--- config.mk ---
export PLATFORM = asap7
export DESIGN_NAME = rr_switch_arbiter_flat
export DESIGN_NICKNAME = d
export VERILOG_FILES = /design/src/rtl/noc_arb_pkg.sv /design/src/rtl/rr_switch_arbiter_if.sv /design/src/rtl/rr_switch_arbiter_pick.sv /design/src/rtl/rr_switch_arbiter.sv /design/src/flat_wrapper.sv
export SDC_FILE = /design/constraint.sdc
export NUM_CORES = 1
export LEC_CHECK = 0
export ABC_AREA = 1
export BUFFER_PORTS_ARGS = -buffer_cell BUFx2_ASAP7_75t_R
export CAP_MARGIN = 0
export CELL_PAD_IN_SITES_DETAIL_PLACEMENT = 0
export CELL_PAD_IN_SITES_GLOBAL_PLACEMENT = 1
export CORE_ASPECT_RATIO = 0.75
export CORE_MARGIN = 2
export CORE_UTILIZATION = 44
export CORNER = WC
export CTS_BUF_LIST = BUFx8_ASAP7_75t_R
export CTS_CLUSTER_DIAMETER = 50
export CTS_CLUSTER_SIZE = 14
export DETAILED_ROUTE_END_ITERATION = 10
export MAX_ROUTING_LAYER = M5
export PLACE_DENSITY = 0.9
export SLEW_MARGIN = 10
export SYNTH_ARGS = -nofsm -noshare
export SYNTH_HDL_FRONTEND = slang
export SYNTH_SLANG_ARGS = --single-unit
export TNS_END_PERCENT = 50
--- constraint.sdc ---
# times in ps, capacitances in fF
create_clock -name clk -period 580 [get_ports clk]
set_input_delay 58 -clock clk [delete_from_list [all_inputs] [get_ports clk]]
set_output_delay 58 -clock clk [all_outputs]
set_load 0.5 [all_outputs]
--- src/rtl/noc_arb_pkg.sv ---
// Shared definitions for the mesh-router switch allocators.
package noc_arb_pkg;

   localparam int N_PORTS_DEFAULT = 5;

   // Router port numbering
   localparam int P_LOCAL = 0;
   localparam int P_N     = 1;
   localparam int P_E     = 2;
   localparam int P_S     = 3;
   localparam int P_W     = 4;

   typedef enum logic [0:0] {
      ARB_IDLE   = 1'b0,
      ARB_LOCKED = 1'b1
   } arb_state_t;

endpackage

--- src/rtl/rr_switch_arbiter_if.sv ---
// Request/grant bundle between input-port request logic and one output allocator.
interface rr_switch_arbiter_if
   import noc_arb_pkg::*;
#(
   parameter int N_PORTS = N_PORTS_DEFAULT,
   parameter int IDX_W   = $clog2(N_PORTS)
);
   logic [N_PORTS-1:0] req;
   logic [N_PORTS-1:0] req_tail;
   logic               out_ready;
   logic [N_PORTS-1:0] grant;
   logic [IDX_W-1:0]   grant_idx;
   logic               busy;
   logic               xfer;

   // Requester / downstream side
   modport master (
      output req, req_tail, out_ready,
      input  grant, grant_idx, busy, xfer
   );

   // Allocator side
   modport slave (
      input  req, req_tail, out_ready,
      output grant, grant_idx, busy, xfer
   );
endinterface

--- src/rtl/rr_switch_arbiter_pick.sv ---
// Combinational masked priority encoder. The request vector is duplicated;
// the low copy is masked by a thermometer starting at rr_ptr, so the lowest
// set bit of the doubled vector is the first requester at or after rr_ptr,
// falling back to the unmasked copy when nothing at/after rr_ptr requests.
// With RR_MODE=0 the mask is empty and the result is plain lowest-index-wins.
module rr_priority_pick
   import noc_arb_pkg::*;
#(
   parameter int N_PORTS = N_PORTS_DEFAULT,
   parameter int RR_MODE = 1
) (
   input  logic [N_PORTS-1:0]         req,
   input  logic [$clog2(N_PORTS)-1:0] rr_ptr,
   output logic [N_PORTS-1:0]         winner,
   output logic [$clog2(N_PORTS)-1:0] idx
);
   localparam int IDX_W = $clog2(N_PORTS);
   localparam int DBL_W = 2 * N_PORTS;
   localparam int POS_W = $clog2(DBL_W);

   logic [N_PORTS-1:0] therm_mask;
   logic [DBL_W-1:0]   dbl_req;
   logic [POS_W-1:0]   pos;

   generate
      for (genvar gi = 0; gi < N_PORTS; gi++) begin : g_mask
         assign therm_mask[gi] = (RR_MODE != 0) && (IDX_W'(gi) >= rr_ptr);
      end
   endgenerate

   assign dbl_req = {req, req & therm_mask};

   // Lowest set bit of the doubled vector (later iterations override earlier)
   always_comb begin
      pos = '0;
      for (int i = DBL_W - 1; i >= 0; i--) begin
         if (dbl_req[i]) begin
            pos = POS_W'(i);
         end
      end
   end

   // Fold the doubled position back into a port index
   always_comb begin
      if (pos >= POS_W'(N_PORTS)) begin
         idx = IDX_W'(pos - POS_W'(N_PORTS));
      end else begin
         idx = IDX_W'(pos);
      end
   end

   generate
      for (genvar gi = 0; gi < N_PORTS; gi++) begin : g_onehot
         assign winner[gi] = (|req) && (idx == IDX_W'(gi));
      end
   endgenerate
endmodule

--- src/rtl/rr_switch_arbiter.sv ---
// Per-output-port wormhole switch allocator: arbitrates in IDLE, then holds
// the grant until the granted packet's tail flit is transferred.
module rr_switch_arbiter
   import noc_arb_pkg::*;
#(
   parameter int N_PORTS = N_PORTS_DEFAULT,
   parameter int RR_MODE = 1
) (
   input  logic                clk,
   input  logic                rst,
   rr_switch_arbiter_if.slave  arb
);
   localparam int IDX_W = $clog2(N_PORTS);

   arb_state_t         state_reg, state_next;
   logic [N_PORTS-1:0] grant_reg, grant_next;
   logic [IDX_W-1:0]   grant_idx_reg, grant_idx_next;
   logic [IDX_W-1:0]   rr_ptr_reg, rr_ptr_next;

   logic [N_PORTS-1:0] pick_winner;
   logic [IDX_W-1:0]   pick_idx;
   logic               busy_w;
   logic               xfer_w;
   logic               release_w;

   rr_priority_pick #(
      .N_PORTS (N_PORTS),
      .RR_MODE (RR_MODE)
   ) u_pick (
      .req    (arb.req),
      .rr_ptr (rr_ptr_reg),
      .winner (pick_winner),
      .idx    (pick_idx)
   );

   // State, grant and round-robin pointer registers
   always_ff @(posedge clk or posedge rst) begin
      if (rst) begin
         state_reg     <= ARB_IDLE;
         grant_reg     <= '0;
         grant_idx_reg <= '0;
         rr_ptr_reg    <= '0;
      end else begin
         state_reg     <= state_next;
         grant_reg     <= grant_next;
         grant_idx_reg <= grant_idx_next;
         rr_ptr_reg    <= rr_ptr_next;
      end
   end

   // Next state: lock on any request, release on the granted tail transfer
   always_comb begin
      state_next     = state_reg;
      grant_next     = grant_reg;
      grant_idx_next = grant_idx_reg;
      rr_ptr_next    = rr_ptr_reg;
      case (state_reg)
         ARB_IDLE: begin
            if (|arb.req) begin
               state_next     = ARB_LOCKED;
               grant_next     = pick_winner;
               grant_idx_next = pick_idx;
            end
         end
         ARB_LOCKED: begin
            if (release_w) begin
               state_next     = ARB_IDLE;
               grant_next     = '0;
               grant_idx_next = '0;
               if (grant_idx_reg == IDX_W'(N_PORTS - 1)) begin
                  rr_ptr_next = '0;
               end else begin
                  rr_ptr_next = grant_idx_reg + IDX_W'(1);
               end
            end
         end
         default: begin
            state_next     = ARB_IDLE;
            grant_next     = '0;
            grant_idx_next = '0;
         end
      endcase
   end

   // Outputs: transfer strobe only for the locked port while downstream is ready
   always_comb begin
      busy_w        = (state_reg == ARB_LOCKED);
      xfer_w        = busy_w & arb.out_ready & arb.req[grant_idx_reg];
      release_w     = xfer_w & arb.req_tail[grant_idx_reg];
      arb.busy      = busy_w;
      arb.xfer      = xfer_w;
      arb.grant     = grant_reg;
      arb.grant_idx = grant_idx_reg;
   end
endmodule

--- src/flat_wrapper.sv ---
// flat-port wrapper written by rule: the top's interface ports become plain ports
module rr_switch_arbiter_flat import noc_arb_pkg::*;
#(
   parameter int N_PORTS = N_PORTS_DEFAULT,
   parameter int RR_MODE = 1
)
  (clk, rst, arb_req, arb_req_tail, arb_out_ready, arb_grant, arb_grant_idx, arb_busy, arb_xfer);
  rr_switch_arbiter_if #(.N_PORTS(N_PORTS)) arb_i ();
  input  logic clk;
  input  logic rst;
  input wire logic [$bits(arb_i.req)-1:0] arb_req;
  input wire logic [$bits(arb_i.req_tail)-1:0] arb_req_tail;
  input wire logic [$bits(arb_i.out_ready)-1:0] arb_out_ready;
  output wire logic [$bits(arb_i.grant)-1:0] arb_grant;
  output wire logic [$bits(arb_i.grant_idx)-1:0] arb_grant_idx;
  output wire logic [$bits(arb_i.busy)-1:0] arb_busy;
  output wire logic [$bits(arb_i.xfer)-1:0] arb_xfer;
  assign arb_i.req = arb_req;
  assign arb_i.req_tail = arb_req_tail;
  assign arb_i.out_ready = arb_out_ready;
  assign arb_grant = arb_i.grant;
  assign arb_grant_idx = arb_i.grant_idx;
  assign arb_busy = arb_i.busy;
  assign arb_xfer = arb_i.xfer;
  rr_switch_arbiter #(.N_PORTS(N_PORTS), .RR_MODE(RR_MODE)) u_core (.clk(clk), .rst(rst), .arb(arb_i));
endmodule
# Word-level counts from Yosys, hierarchy flattened
# Cells that the tools add are included.
[op_classes] n_mux=25 n_bitwise=5 n_lt_le_gt_ge=7 n_addsub=2 n_reduce_logical=9 n_eq_ne=7
[op_table] op="two-way mux 4 bit" count=10
[op_table] op="two-way mux 3 bit" count=4
[op_table] op="two-way mux 5 bit" count=2
[op_table] op="case mux 5 bit (2 select lines)" count=1
[op_table] op="binary-select mux 1 bit (select 3 bit)" count=2
[op_table] op="equality test 3 x 2 -> 1 bit (second input constant)" count=2
[op_table] op="equality test 3 bit (second input constant)" count=2
[op_table] op="greater-or-equal comparator 1 x 3 -> 1 bit (first input constant)" count=2
[op_table] op="greater-or-equal comparator 2 x 3 -> 1 bit (first input constant)" count=2
[op_table] op="case mux 3 bit (2 select lines)" count=1
[op_table] op="AND 5 bit" count=1
[op_table] op="logical AND 1 bit" count=5
[op_table] op="OR reduction 5 bit" count=1
[op_table] op="greater-or-equal comparator 4 x 3 -> 1 bit (second input constant)" count=1
[op_table] op="< comparator 3 x 4 -> 1 bit (second input constant)" count=1
[op_table] op="two-way mux 1 bit" count=4
[op_table] op="AND reduction 2 bit" count=2
[op_table] op="adder 3 x 1 -> 3 bit (second input constant)" count=1
[op_table] op="AND 1 bit" count=3
[op_table] op="equality test 3 x 1 -> 1 bit (second input constant)" count=1
[op_table] op="greater-or-equal comparator 3 bit (first input constant)" count=1
[op_table] op="logical NOT 3 bit" count=1
[op_table] op="subtractor 3 bit (second input constant)" count=1
[op_table] op="!= test 2 x 1 -> 1 bit (second input constant)" count=1
[op_table] op="other kinds (3)" count=3
[totals] in_bits=13 ff_bits=12 elab_cells=59

# Depth between registers and ports, before layout
# Gate-level depths: netlist of the first run.
[logic_depth] word_depth=16 mapped_depth=10

# Modules after synthesis
# Synthesis of the first run repeated with hierarchy kept, for this count alone.
[hier_totals] hier_cells=160 hier_area_um2=18.240
[by_module_without_submodules] module="rr_switch_arbiter" cells_each=113 seq_area_each_um2=4.549 area_each_um2=13.209 n_inst=1
[by_module_without_submodules] module="rr_priority_pick" cells_each=47 seq_area_each_um2=0.000 area_each_um2=5.030 n_inst=1

# Least setup slack after synthesis of the first run
# Ideal clock, no wire load.
[synth_path] path_type="register to register" from="register u_core.rr_ptr_reg[2]" to="register u_core.grant_reg[2], in the netlist u_core.arb.grant[2]" arrival_time_ps=409.4 synth_period_minus_slack_ps=446.4 n_path_buf=0 slack_ps=133.6 path_stages_with_launch=11 setup_ps=36.9 required_ps=543.1 cell_sequence="DFFASRHQNx1 -> AND2x2 -> AND2x4 -> NOR2x1 -> INVx1 -> OR3x2 -> INVx3 -> AOI211x1 -> NOR2x2 -> INVx1 -> OAI21x1"
[synth_between] elab_chain_len=13 elab_cells_between_ends=18 cone_classes="1 x add/sub; 6 x order compare; 1 x eq/ne; 8 x mux; 1 x bitwise; 1 x reduce/logical"
[synth_lines] element="start: declaration" line_no="rr_switch_arbiter.sv:18" text="logic [IDX_W-1:0] rr_ptr_reg, rr_ptr_next;"
[synth_lines] element="start signal: assignment" line_no="rr_switch_arbiter.sv:47" text="rr_ptr_reg <= rr_ptr_next;"
[synth_lines] element="greater-or-equal comparator 3 bit" line_no="rr_switch_arbiter_pick.sv:27" text="assign therm_mask[gi] = (RR_MODE != 0) && (IDX_W'(gi) >= rr_ptr);"
[synth_lines] element="AND 5 bit (*)" line_no="rr_switch_arbiter_pick.sv:31" text="assign dbl_req = {req, req & therm_mask};"
[synth_lines] element="two-way mux 4 bit (4 in a row)" line_no="rr_switch_arbiter_pick.sv:37" text="if (dbl_req[i]) begin"
[synth_lines] element="two-way mux 4 bit (*)" line_no="rr_switch_arbiter_pick.sv:37"
[synth_lines] element="greater-or-equal comparator 4 x 3 -> 1 bit or subtractor 3 bit (tied branches)" line_no="rr_switch_arbiter_pick.sv:45, rr_switch_arbiter_pick.sv:46"
[synth_lines] element="two-way mux 3 bit (*)" line_no="rr_switch_arbiter_pick.sv:45" text="if (pos >= POS_W'(N_PORTS)) begin"
[synth_lines] element="equality test 3 x 2 -> 1 bit (*)" line_no="rr_switch_arbiter_pick.sv:54" text="assign winner[gi] = (|req) && (idx == IDX_W'(gi));"
[synth_lines] element="logical AND 1 bit (*)" line_no="rr_switch_arbiter_pick.sv:54"
[synth_lines] element="two-way mux 5 bit (*)" line_no="rr_switch_arbiter.sv:59" text="if (|arb.req) begin"
[synth_lines] element="case mux 5 bit (2 select lines) (*)" line_no="rr_switch_arbiter.sv:57" text="case (state_reg)"
[synth_lines] element="end signal: assignment" line_no="rr_switch_arbiter.sv:45" text="grant_reg <= grant_next;"
[synth_lines] element="end: declaration" line_no="rr_switch_arbiter.sv:16" text="logic [N_PORTS-1:0] grant_reg, grant_next;"
# Every way passes the cells marked *; elsewhere a longest branch is shown, timed or not. The select of a mux whose other input is x is not followed.
# A chain may end at the register's enable or synchronous reset.

# Worst setup path after layout of the first run
[layout_path] from="register u_core.grant_idx_reg[0], in the netlist u_core.arb.grant_idx[0]" to="output arb_xfer"
[layout_between] elab_chain_len=3
[layout_lines] element="start: declaration" line_no="rr_switch_arbiter.sv:17" text="logic [IDX_W-1:0] grant_idx_reg, grant_idx_next;"
[layout_lines] element="start signal: assignment" line_no="rr_switch_arbiter.sv:46" text="grant_idx_reg <= grant_idx_next;"
[layout_lines] element="binary-select mux 1 bit (select 3 bit)" line_no="rr_switch_arbiter.sv:88" text="xfer_w = busy_w & arb.out_ready & arb.req[grant_idx_reg];"
[layout_lines] element="two-way mux 1 bit (not written as such)" line_no="rr_switch_arbiter.sv:88"
[layout_lines] element="AND 1 bit" line_no="rr_switch_arbiter.sv:88"
[layout_lines] element="end: declaration" line_no="flat_wrapper.sv:17" text="output wire logic [$bits(arb_i.xfer)-1:0] arb_xfer;"
# Every way passes these cells. The select of a mux whose other input is x is not followed.

==> reports/metrics.yaml, run 1 <==
status: "finished clean"
dr_wl_m4_um: 26
grt.total_usage: 0.0515
cp-end-kind: "primary output"
grt_max_degree: 12
start_util: 0.473
ys_seq_elements: 11
m3_usage: 0.0744
power.density_nw_per_um2: 7730
io_buffers: 22
cts_buffers: 3
worstHoldPathType: "in2async"
postCtsSetupBuffers: 0
grt_pass1_wl_um: 518
slew-limit-headroom: 0.524
r2r-end: "u_core.arb.grant[1]"
fmax_mhz: 2070
synthDistinctLibCells: 28
postSynthCellCount: 140
path_delay_family: "flip-flops"
clk_path_buf_depth: 2
use_m2: 0.0785
synth-simple-area-share: 0.300
num_vias: 1206
dieWidth_um: 10.9
ff_latch_area_sq_um: 4.17
die_y_um: 9.18
cp.depth: 7
cts_sinks: 11
path_cells: "NAND2x1 > NOR2x1 > AO21x1 > OA21x2 > OAI21x1 > INVx1 > BUFx2"
critPathLaunch: "u_core.arb.grant_idx[0]"
multi_input_area_sq_um: 9.64
synthDominantCellAreaShare: 0.265
cp-start-kind: "register"
synth_most_common_cell: "INVx1"
pin_count: 23
detailed_place_hpwl_um: 268
synth-seq-area-share: 0.265
ant_nets: 0
root_buffer: "BUFx8"
worst_ir_drop_vdd_v: 0.00161
r2r_setup_slack_ps: 99
finalSetupTns_ps: 0
cp.buffers_inverters: 2
tritoncts: "done"
vias_per_cell: 5.80
htreeDepth: 1
nFillCells: 187
avgSynthCellArea_sq_um: 0.113
netlist_area_sq_um: 15.8
overflow: 0
die_area_sq_um: 100
worst_pin_slew_ps: 152
rsz0062_at_grt: "false"
cts.repair.resized: 0
synth_common_cells: "INVx1 (27), NOR2x1 (19), OAI21x1 (18)"
m4_usage: 0.0233
wl_per_cell_um: 1.48
cts_hold_buf: 0
synth_xor_area_frac: 0
critical_path.endpoint: "arb_xfer"
drive_gt1_frac: 0.279
finalSetupViolCount: 0
crit_path_top_delay_cell: "DFFASRHQNx1"
rows: 18
maxCapViolCount: 0
finalWirelength_um: 308
grt_pass1_vias: 1153
synth_comb_area_leader: "compound AO/OA/AOI/OAI gates"
ys.warnings.count: 1
clk_pin_slew_ps: 18
synth_top_area_cell: "DFFASRHQNx1"
antennaDiodeCount: 0
finalMaxSlewViolations: 0
busiest_layer: "M2"
wl_m2_um: 119
synth_compound_area_frac: 0.312
skew_ps: 1.68
hold_violations: 0
crit_arrival_ps: 425
power.leakage_nw: 196
regToRegStartpoint: "u_core.arb.grant_idx[0]"
coreArea_sq_um: 33.3
power_w: 0.000147
ff2ff_path_depth: 9
route.detailed.drc: 0
nets: 186
worstSetupPathType: "reg2out"
crit_path_max_fanout: 6
max_stage_delay_ps: 137
clock_latency_ps: 61
fin_crit_ps: 483
place.gp.congestion: 0.551
synth-adder-area-share: 0
largest_reg_flops: 4
synth_area_leaders: "DFFASRHQNx1 (26%), OAI21x1 (13%), NOR2x1 (11%)"
m3_length_um: 144
critPathRequiredTime_ps: 522
dr.pass1.iters: 2
async_reset_ff_frac: 1.00
finalCritPeriodShare: 0.832
drt_iter0_drc: 6
area_growth_pct: 20.5
ys.flop_type: "DFFASRHQNx1"
cell type report:
class | count | share of cell area
Clock inverter | 1 | 0.00230
Sequential cell | 11 | 0.219
Tie cell | 11 | 0.0253
Tap cell | 36 | 0.0553
Timing Repair Buffer | 22 | 0.0844
Multi-Input combinational cell | 93 | 0.507
Inverter | 31 | 0.0783
Clock buffer | 3 | 0.0276
metal layers:
layer | share of wire | vias to the layer above
M6 | 0 | 0
M4 | 0.084 | 24
M5 | 0.055 | 0
M3 | 0.47 | 38
M1 | - | 492
M2 | 0.39 | 652
M7 | 0 | -
cells by family after synthesis:
| group | Yosys count |
|---|---|
| AOI/OAI and AO/OA | 43 |
| DFF | 11 |
| buffers and inverters | 35 |
| and+or+nand+nor | 50 |
| other | 1 |
worst reg2reg max path, delay by kind of cell (launching register included):
| kind | cells | stage delay [ps] |
|---|---|---|
| AOI/OAI and AO/OA | 5 | 155 |
| buffers and inverters | 1 | 51 |
| DFF | 1 | 137 |
| and+or+nand+nor | 3 | 107 |
cells in the final DEF, fill, tap and decap left out, types with 8 or more instances in the layout:
master and instances:
INVx1 28, NAND2x1 10, AOI21x1 9, TIEHIx1 11
AO21x1 8, BUFx2 22, NOR2x1 19, DFFASRHQNx1 11
AND2x2 8, OAI21x1 18
how the worst min path moves through the flow:
stage	start	to	slack, ps	cells after the start
final	rst	u_core.arb.grant_idx[0]	35	2
after detailed placement	rst	u_core.arb.grant_idx[0]	103	2
after global routing	rst	u_core.arb.grant_idx[0]	41	2
after CTS	rst	u_core.arb.grant_idx[0]	36	2
after floorplan	rst	u_core.arb.busy	66	1
after global placement	rst	u_core.arb.grant_idx[0]	102	2
report_power, final:
group | internal, W | switching [W]
clock network | 0.0000140 | 0.00000668
logic | 0.0000381 | 0.0000535
registers | 0.0000259 | 0.00000832
total | 0.0000780 | 0.0000685
through the flow:
step	setup WS [ps]	instance area (sq um)	hold WS (ps)	cells	utilization
after detailed placement	101	18.4	103	204	0.553
after floorplan	134	16.2	65.6	150	-
after CTS	98.5	19.0	36.0	208	0.570
final	97.4	19.0	35.4	208	0.570
after global routing	81.5	19.0	40.8	208	0.570
after global placement	106	18.4	102	204	0.553
(Power assumes the default switching activity.)
==> run 2: changes to the inputs <==
==> constraint.sdc (replaced) <==
# times in ps, capacitances in fF
create_clock -name clk -period 462 [get_ports clk]
set_input_delay 46.2 -clock clk [delete_from_list [all_inputs] [get_ports clk]]
set_output_delay 46.2 -clock clk [all_outputs]
set_load 0.5 [all_outputs]
==> run 2 against run 1 <==
Net effect:
- non-clock buffer count is 14 higher
- hold slack worse by 9.7 ps
- via count is 3.2% higher
- register-to-register slack worse by 96 ps
- first-iteration DRC count is 33% higher
- cell count is 6.7% higher
- power is 36% higher
- utilization is 3.7 points higher
- sequential cell count stayed put
- routed wire length is 6.5% higher
- cell area is 6.4% higher
==> reports/metrics.yaml, run 2 (synthesis results as in run 1) <==
multi_input_area_sq_um: 9.70
dr.pass1.iters: 2
dp.cells: 209
rows: 18
max_stage_delay_ps: 110
place.gp.congestion: 0.523
drive_gt1_frac: 0.355
clk_path_buf_depth: 2
r2r_setup_slack_ps: 3
status: "finished clean"
finalWirelength_um: 328
cp.buffers_inverters: 3
rsz0062_at_grt: "true"
power.density_nw_per_um2: 9840
cts_buffers: 3
final_common_cell: "BUFx2"
slew-limit-headroom: 0.512
grt_max_degree: 12
nFillCells: 194
power.leakage_nw: 219
grt_pass1_wl_um: 540
cts_hold_buf: 0
cp-end-kind: "register"
ff2ff_path_depth: 10
worst_ir_drop_vdd_v: 0.00235
stdcell_area_sq_um: 20.2
nets: 200
clk_pin_slew_ps: 17
die_area_sq_um: 100
ff_latch_area_sq_um: 4.17
m3_length_um: 162
root_buffer: "BUFx8"
critPathRequiredTime_ps: 491
tritoncts: "done"
setup_ws_ps: 2.96
path_delay_family: "simple AND/OR/NAND/NOR gates"
r2r-end: "u_core.arb.grant[0]"
detailed_place_hpwl_um: 278
wl_m2_um: 120
finalMaxSlewViolations: 0
grt_pass1_vias: 1204
crit_arrival_ps: 488
die_y_um: 9.18
num_vias: 1245
coreArea_sq_um: 33.3
fmax_mhz: 2180
htreeDepth: 1
route.detailed.drc: 0
crit_path_max_fanout: 5
clock_latency_ps: 60
path_cells: "AND2x2 > AND2x4 > NOR2x2 > INVx2 > OR3x2 > BUFx2 > AOI211x1 > BUFx3 > OAI21x1 > OAI21x1"
ant_nets: 0
place_ws_ps: -7.02
dieWidth_um: 10.9
fin_crit_ps: 459
worst_pin_slew_ps: 156
crit_top_cell: "OAI21x1"
start_util: 0.473
layout_common_cells: "BUFx2 (33), INVx1 (25), NOR2x1 (18), OAI21x1 (18)"
placed_area_sq_um: 18.8
fin_cells: 222
crit_path_top_delay_cell: "DFFASRHQNx1"
hold_violations: 0
vias_per_cell: 5.61
skew_ps: 1.48
pin_count: 23
maxCapViolCount: 0
grt.total_usage: 0.0526
area_growth_pct: 28.3
overflow: 0
finalSetupTns_ps: 0
drt_iter0_drc: 8
worstHoldPathType: "in2async"
cts_sinks: 11
dr_wl_m4_um: 34
largest_reg_flops: 4
worstSetupPathType: "reg2reg"
finalCritPeriodShare: 0.994
io_buffers: 22
finalSetupViolCount: 0
power_w: 0.000199
antennaDiodeCount: 0
cp-start-kind: "register"
regToRegStartpoint: "u_core.rr_ptr_reg[2]"
wl_per_cell_um: 1.48
-- run 2: cell count changes in the layout (fill, tap and decap cells not counted), sizes merged --
cell and delta:
BUF +14
-- run 2: worst max path at each step --
stage	from	endpoint	cells after the start
floorplan	u_core.rr_ptr_reg[2]	u_core.arb.grant[2]	10
finish	u_core.rr_ptr_reg[2]	u_core.arb.grant[0]	10
detailed placement	u_core.rr_ptr_reg[2]	u_core.arb.grant[2]	10
global route	u_core.rr_ptr_reg[2]	u_core.arb.grant[3]	10
CTS	u_core.rr_ptr_reg[2]	u_core.arb.grant[2]	9
global placement	u_core.rr_ptr_reg[2]	u_core.arb.grant[3]	10
-- run 2: power breakdown --
group	internal, W	leakage (nW)	switching (W)
Clock	0.0000175	10.3	0.00000818
Sequential	0.0000326	23.6	0.00000691
Combinational	0.0000586	185	0.0000751
Total	0.000109	219	0.0000901
-- run 2: repair_timing --
item,4_1_cts,5_1_grt
setup buffers,1,8
gates resized for setup,0,4
setup endpoints to repair,3,4
pin swaps,2,16
-- run 2: stage by stage --
step / utilization / hold slack, ps
final: 0.607 / 25.7
after global routing: 0.607 / 28.1
after detailed placement: 0.564 / 92.8
after floorplan: - / 53.8
after global placement: 0.564 / 89.7
after CTS: 0.586 / 26.0
-- run 2: worst register-to-register path, delay by kind of cell (launching register included) --
family                 cells  stage delay [ps]
AOI/OAI and AO/OA          3               75
DFF                        1              110
buffers and inverters      3               87
and+or+nand+nor            4              157
-- run 2: layout make-up --
| cell class | instances | share of cell area |
|---|---|---|
| Clock buffer | 3 | 0.0260 |
| Multi-Input combinational cell | 93 | 0.479 |
| Clock inverter | 1 | 0.00216 |
| Inverter | 31 | 0.0757 |
| Tap cell | 36 | 0.0519 |
| Sequential cell | 11 | 0.206 |
| Timing Repair Buffer | 36 | 0.135 |
| Tie cell | 11 | 0.0238 |
-- run 2: per-layer routing --
layer  GRT usage  part of all wire
M2        0.0823              0.37
M6             -                 0
M5       0.00938             0.034
M7             -                 0
M3        0.0798              0.49
M4        0.0249              0.10
